**config.mk**
```make
export PLATFORM = ihp-sg13g2
export DESIGN_NAME = pipe_ctrl
export DESIGN_NICKNAME = d
export VERILOG_FILES = /design/src/rtl/pipe_pkg.sv /design/src/rtl/pipe_ctrl_perf.sv /design/src/rtl/pipe_ctrl.sv
export SDC_FILE = /design/constraint.sdc
export NUM_CORES = 1
export LEC_CHECK = 0
export ABC_AREA = 1
export BUFFER_PORTS_ARGS = -buffer_cell sg13g2_buf_2
export CELL_PAD_IN_SITES_DETAIL_PLACEMENT = 1
export CELL_PAD_IN_SITES_GLOBAL_PLACEMENT = 1
export CORE_MARGIN = 20
export CORE_UTILIZATION = 32
export DETAILED_ROUTE_END_ITERATION = 10
export PLACE_DENSITY = 0.93
export SYNTH_ARGS = -nofsm -noshare
export SYNTH_HDL_FRONTEND = slang
export SYNTH_HIERARCHICAL = 1
export SYNTH_SLANG_ARGS = --single-unit
```
**constraint.sdc**
```tcl
create_clock -name clk -period 1.1 [get_ports clk]
set_input_delay 0.22 -clock clk [delete_from_list [all_inputs] [get_ports clk]]
set_output_delay 0.22 -clock clk [all_outputs]
set_load 0.02 [all_outputs]
```
**src/rtl/pipe_pkg.sv**
```systemverilog
// Shared definitions for the pipeline hazard controller.
//   state_e   : controller FSM encodings (RUN / REDIR / DRAIN)
//   NOP_INSTR : instruction word loaded into IF/ID on flush (addi x0,x0,0)
package pipe_pkg;

    localparam int unsigned XLEN   = 32;
    localparam int unsigned CNT_W  = 3;
    localparam int unsigned PERF_W = 32;

    localparam logic [XLEN-1:0] NOP_INSTR = 32'h0000_0013;

    typedef enum logic [1:0] {
        ST_RUN   = 2'd0,
        ST_REDIR = 2'd1,
        ST_DRAIN = 2'd2
    } state_e;

endpackage

```
**src/rtl/pipe_ctrl_perf.sv**
```systemverilog
// Performance counters for the hazard controller.
// Ports:
//   clk, rst_n  : clock, asynchronous active-low reset
//   stall_pc    : PC held this cycle
//   redir_take  : RUN->REDIR transition this cycle
//   stall_cnt   : cycles with PC stalled (wraps modulo 2^32)
//   flush_cnt   : redirects taken (wraps modulo 2^32)
module pipe_ctrl_perf
    import pipe_pkg::*;
(
    input  logic              clk,
    input  logic              rst_n,
    input  logic              stall_pc,
    input  logic              redir_take,
    output logic [PERF_W-1:0] stall_cnt,
    output logic [PERF_W-1:0] flush_cnt
);

    // Free-running event counters
    always_ff @(posedge clk or negedge rst_n) begin
        if (!rst_n) begin
            stall_cnt <= '0;
            flush_cnt <= '0;
        end else begin
            if (stall_pc)   stall_cnt <= stall_cnt + PERF_W'(1);
            if (redir_take) flush_cnt <= flush_cnt + PERF_W'(1);
        end
    end

endmodule

```
**src/rtl/pipe_ctrl.sv**
```systemverilog
// Pipeline hazard controller for the 5-stage core: stalls the front end on
// load-use hazards and data-memory wait, flushes wrong-path instructions on
// EX-resolved jumps, and holds a PC redirect until fetch accepts it, then
// drains FLUSH_CYC in-flight fetches.
// Ports:
//   clk, rst_n        : clock, asynchronous active-low reset
//   id_load_use_i     : load-use hazard in ID
//   ex_jump_i/_addr_i : taken jump/branch resolved in EX and its target
//   mem_busy_i        : data memory wait, freezes the whole controller
//   if_ready_i        : fetch accepted the redirect
//   stall_*_o/flush_*_o : combinational pipeline-register controls
//   redirect_o/_pc_o  : registered redirect request and target
//   stall_cnt_o/flush_cnt_o : perf counters (zero unless PIPE_CTRL_PERF_EN)
// Build option: PIPE_CTRL_PERF_EN enables the pipe_ctrl_perf counters.
module pipe_ctrl
    import pipe_pkg::*;
#(
    parameter int unsigned FLUSH_CYC = 2
) (
    input  logic            clk,
    input  logic            rst_n,
    input  logic            id_load_use_i,
    input  logic            ex_jump_i,
    input  logic [XLEN-1:0] ex_jump_addr_i,
    input  logic            mem_busy_i,
    input  logic            if_ready_i,
    output logic            stall_pc_o,
    output logic            stall_if_id_o,
    output logic            stall_id_ex_o,
    output logic            flush_if_id_o,
    output logic            flush_id_ex_o,
    output logic            redirect_o,
    output logic [XLEN-1:0] redirect_pc_o,
    output logic [31:0]     stall_cnt_o,
    output logic [31:0]     flush_cnt_o
);

    // Drain count loaded on redirect acceptance (unused when FLUSH_CYC==0)
    localparam logic [CNT_W-1:0] DRAIN_INIT =
        (FLUSH_CYC == 0) ? '0 : CNT_W'(FLUSH_CYC - 1);

    state_e           state;
    logic [CNT_W-1:0] drain_cnt;

    // Same-cycle stall/flush decode; mem_busy_i dominates everything
    always_comb begin
        stall_pc_o    = 1'b0;
        stall_if_id_o = 1'b0;
        stall_id_ex_o = 1'b0;
        flush_if_id_o = 1'b0;
        flush_id_ex_o = 1'b0;
        if (mem_busy_i) begin
            stall_pc_o    = 1'b1;
            stall_if_id_o = 1'b1;
            stall_id_ex_o = 1'b1;
        end else begin
            case (state)
                ST_RUN: begin
                    if (ex_jump_i) begin
                        flush_if_id_o = 1'b1;
                        flush_id_ex_o = 1'b1;
                    end else if (id_load_use_i) begin
                        stall_pc_o    = 1'b1;
                        stall_if_id_o = 1'b1;
                        flush_id_ex_o = 1'b1;
                    end
                end
                ST_REDIR, ST_DRAIN: flush_if_id_o = 1'b1;
                default: ;
            endcase
        end
    end

    // FSM with registered redirect; frozen while memory is busy
    always_ff @(posedge clk or negedge rst_n) begin
        if (!rst_n) begin
            state         <= ST_RUN;
            drain_cnt     <= '0;
            redirect_o    <= 1'b0;
            redirect_pc_o <= '0;
        end else if (!mem_busy_i) begin
            case (state)
                ST_RUN: begin
                    if (ex_jump_i) begin
                        redirect_o    <= 1'b1;
                        redirect_pc_o <= ex_jump_addr_i;
                        state         <= ST_REDIR;
                    end
                end
                ST_REDIR: begin
                    if (if_ready_i) begin
                        redirect_o <= 1'b0;
                        drain_cnt  <= DRAIN_INIT;
                        state      <= (FLUSH_CYC == 0) ? ST_RUN : ST_DRAIN;
                    end
                end
                ST_DRAIN: begin
                    if (drain_cnt == '0) state <= ST_RUN;
                    else                 drain_cnt <= drain_cnt - CNT_W'(1);
                end
                default: state <= ST_RUN;
            endcase
        end
    end

    // A new jump while a redirect is outstanding means ID/EX was not bubbled
    assert property (@(posedge clk) disable iff (!rst_n)
        !(ex_jump_i && state != ST_RUN));

`ifdef PIPE_CTRL_PERF_EN
    logic redir_take;
    assign redir_take = !mem_busy_i && ex_jump_i && (state == ST_RUN);

    pipe_ctrl_perf u_perf (
        .clk        (clk),
        .rst_n      (rst_n),
        .stall_pc   (stall_pc_o),
        .redir_take (redir_take),
        .stall_cnt  (stall_cnt_o),
        .flush_cnt  (flush_cnt_o)
    );
`else
    assign stall_cnt_o = '0;
    assign flush_cnt_o = '0;
`endif

endmodule

```
==> summary.md <==
| Metric | Value |
|---|---|
| Fmax | 0.951 GHz |
| Metal3 usage | 0.0777 |
| Clk_skew | 0.00368 ns |
| Drt drc | 0 |
| Final GP Congestion | 0.538 |
| Clk buf depth | 2 |
| Setup Crit Path Kind | reg2out |
| Drt wl/cell | 31.8 µm |
| Worst reg2reg startpoint | state[1] |
| Routed wire length | 8970 µm |
| Final max-slew violation count | 0 |
| Dpl ws | 0.0935 ns |
| Final ANT Viol Nets | 0 |
| Static Leak | 357 nW |
| Hold slack | 0.185 ns |
| Placeable Area | 10000 µm² |
| Final HPWL DP | 7490 µm |
| First-pass GRT wire length | 12100 µm |
| CP startpoint kind | flop |
| Synth cell types | 18 |
| Num tapcells | 0 |
| Avg Inst Size Synth | 18.0 µm² |
| Worst EP arrival | 0.83 ns |
| Total GRT Usage | 0.0588 |
| Metal2 Wirelength | 5550 µm |
| Status | finished, final reports clean |
| Antenna violations before repair | 0 |
| Capture point of the worst reg-to-reg path | redirect_pc_o[29] |
| Slew @ Worst Pin | 0.236 ns |
| Hold Crit Class | in2reg |
| Vias in the first global route | 1426 |
| Metal3 WL | 3310 µm |
| Worst-path fanout max | 4 |
| Syn. warnings | 3 |
| Cells after DPL | 268 |
| Cell area after synthesis | 3390 µm² |
| Sequential share of the synthesized area | 0.550 |
| Final worst slack | 0.0489 ns |
| Total gr overflow | 0 |
| CP required | 0.88 ns |
| Max_slew headroom | 0.906 |
| I/O Pins | 140 |
| Hold_buf cts | 0 |
| Metal4 global-route usage | 0 |
| Cells on worst reg2reg path | 6 |
| # nets final | 320 |
| Layout cell share with drive strength beyond 1 | 0.340 |
| Number of max-cap violations | 0 |
| TNS Setup | 0 ns |
| Unrepaired setup endpoints after global routing | true |
| Period utilization | 0.956 |
| Drt via density | 4.68 |
| Mapped Cells | 188 |
| Yosys reg bits | 38 |
| Hold Startpoint | ex_jump_addr_i[30] |
| # setup viols final | 0 |
| Ant diodes | 0 |
| Metal2 usage | 0.169 |
| Root buffer cell | buf_4 |
| Max-fanout violation count | 0 |
| CTS sink cnt | 38 |
| Crit path capture type | primary output |
| Hold Path Depth | 2 |
| Most Crowded Layer GR | Metal2 |
| Metal4 routed WL | 112 µm |
| Fin crit period | 1.05 ns |
| Initial Util | 0.337 |
| Sequential cell area | 1870 µm² |
| Pwr/cell area | 1290 nW/µm² |
| Largest net degree at the start of global routing | 9 |
| Die Span X | 143 µm |
| H-tree depth | 3 |
| DR iter-0 viols | 91 |
| Area growth from synthesis to layout | 25.0% |
| FP Rows | 26 |
| Hold Path End | redirect_pc_o[30] |
| Worst-path clk slew | 0.04 ns |
| Die Y | 143 µm |
| Non-Filler Instances | 282 |
| DR pass1 iterations | 4 |
| Port Buffers | 75 |
| Vias | 1319 |
| Peak supply drop | 11.8 mV |
| CTS tree | built |
| Area occupied by multi-input gates | 916 µm² |
| Worst-Skew Late Latency | 0.22 ns |
| Reg2Reg Setup Slack | 0.09 ns |
| Fillers | 721 |
| DIE AREA | 20400 µm² |
| CTS buffer count | 9 |
| Final hold violations | 0 |
==> worst max-delay path: stages, from the launching register on <==
cell and delay, ns:
dfrbpq_2 0.20, nor2_2 0.08, buf_2 0.10, nand2_1 0.06
a21oi_2 0.06, buf_2 0.11
==> registers in the layout, summed over array words and instances, names as in the netlist <==
register and count:
redirect_pc_o 32, drain_cnt 3, redirect_o 1, state 2
==> worst max path at each step <==
stage,to,startpoint
final,flush_id_ex_o,state[1]
after global routing,stall_pc_o,state[1]
after CTS,stall_if_id_o,state[0]
after detailed placement,redirect_pc_o[29],mem_busy_i
after global placement,redirect_pc_o[14],mem_busy_i
after floorplan,stall_pc_o,state[0]
==> cells in the mapped netlist <==
cell type | instances | area, µm²
tielo | 1 | 7.26
inv_2 | 1 | 7.26
dfrbpq_1 | 38 | 1860
buf_1 | 66 | 479
buf_4 | 1 | 14.5
nor2_1 | 3 | 21.8
nand2b_1 | 1 | 9.07
inv_1 | 7 | 38.1
xor2_1 | 1 | 14.5
mux2_1 | 32 | 581
nand2_2 | 1 | 10.9
a21oi_1 | 4 | 36.3
nand3b_1 | 1 | 12.7
nor2_2 | 1 | 10.9
o21ai_1 | 4 | 36.3
nand3_1 | 4 | 36.3
nand2_1 | 19 | 138
buf_8 | 3 | 70.8
==> final cells by class <==
class,count,area share
Clock buffer,9,0.0309
Inverter,8,0.0107
Timing Repair Buffer,90,0.189
Sequential cell,38,0.441
Tie cell,64,0.110
Clock inverter,2,0.00257
Multi-Input combinational cell,71,0.217
==> routing by layer <==
layer / share of wire / up-vias
Metal2: 0.62 / 602
Metal5: 0 / -
Metal4: 0.012 / 0
Metal1: - / 697
Metal3: 0.37 / 20
==> report_power, final <==
part / switching [mW] / internal (mW) / total, mW
registers: 0.253 / 2.80 / 3.05
logic: 1.02 / 0.794 / 1.81
clock network: 0.307 / 0.305 / 0.612
==> cell families after synthesis <==
| kind of cell | after synthesis | synth area share |
|---|---|---|
| buffers and inverters | 78 | 0.180 |
| flip-flops | 38 | 0.550 |
| multiplexers | 32 | 0.171 |
| AND/OR/NAND/NOR | 30 | 0.0707 |
| AO/OA/AOI/OAI | 8 | 0.0214 |
| XOR/XNOR | 1 | 0.00429 |
| other | 1 | 0.00214 |
==> what timing repair did <==
| action | 4_1_cts | 5_1_grt |
|---|---|---|
| resized for setup | 3 | 2 |
| pin swaps | 1 | 2 |
| setup endpoints to repair | 3 | 3 |
| setup buffers | 0 | 3 |
==> placed cells by master, fill, tap and decap left out <==
| master | Yosys | routed |
|---|---|---|
| tielo | 1 | 64 |
| nand3_1 | 4 | 4 |
| inv_2 | 1 | 1 |
| o21ai_1 | 4 | 4 |
| nand2b_1 | 1 | 1 |
| buf_2 | 0 | 80 |
| nand2_2 | 1 | 2 |
| dfrbpq_2 | 0 | 2 |
| buf_1 | 66 | 10 |
| nand2_1 | 19 | 18 |
| a21oi_1 | 4 | 3 |
| a21oi_2 | 0 | 1 |
| nor2_2 | 1 | 1 |
| nand3b_1 | 1 | 1 |
| dfrbpq_1 | 38 | 36 |
| buf_4 | 1 | 9 |
| xor2_1 | 1 | 1 |
| nor2_1 | 3 | 3 |
| mux2_1 | 32 | 32 |
| inv_1 | 7 | 9 |
==> through the flow <==
stage | utilization | total power [mW] | instance area [µm²]
floorplan | - | 4.13 | 3840
global placement | 0.403 | 4.75 | 4050
detailed placement | 0.403 | 4.84 | 4050
CTS | 0.418 | 5.47 | 4200
global route | 0.421 | 5.74 | 4230
finish | 0.421 | 5.48 | 4230
Power figures use the tool's default switching activity.
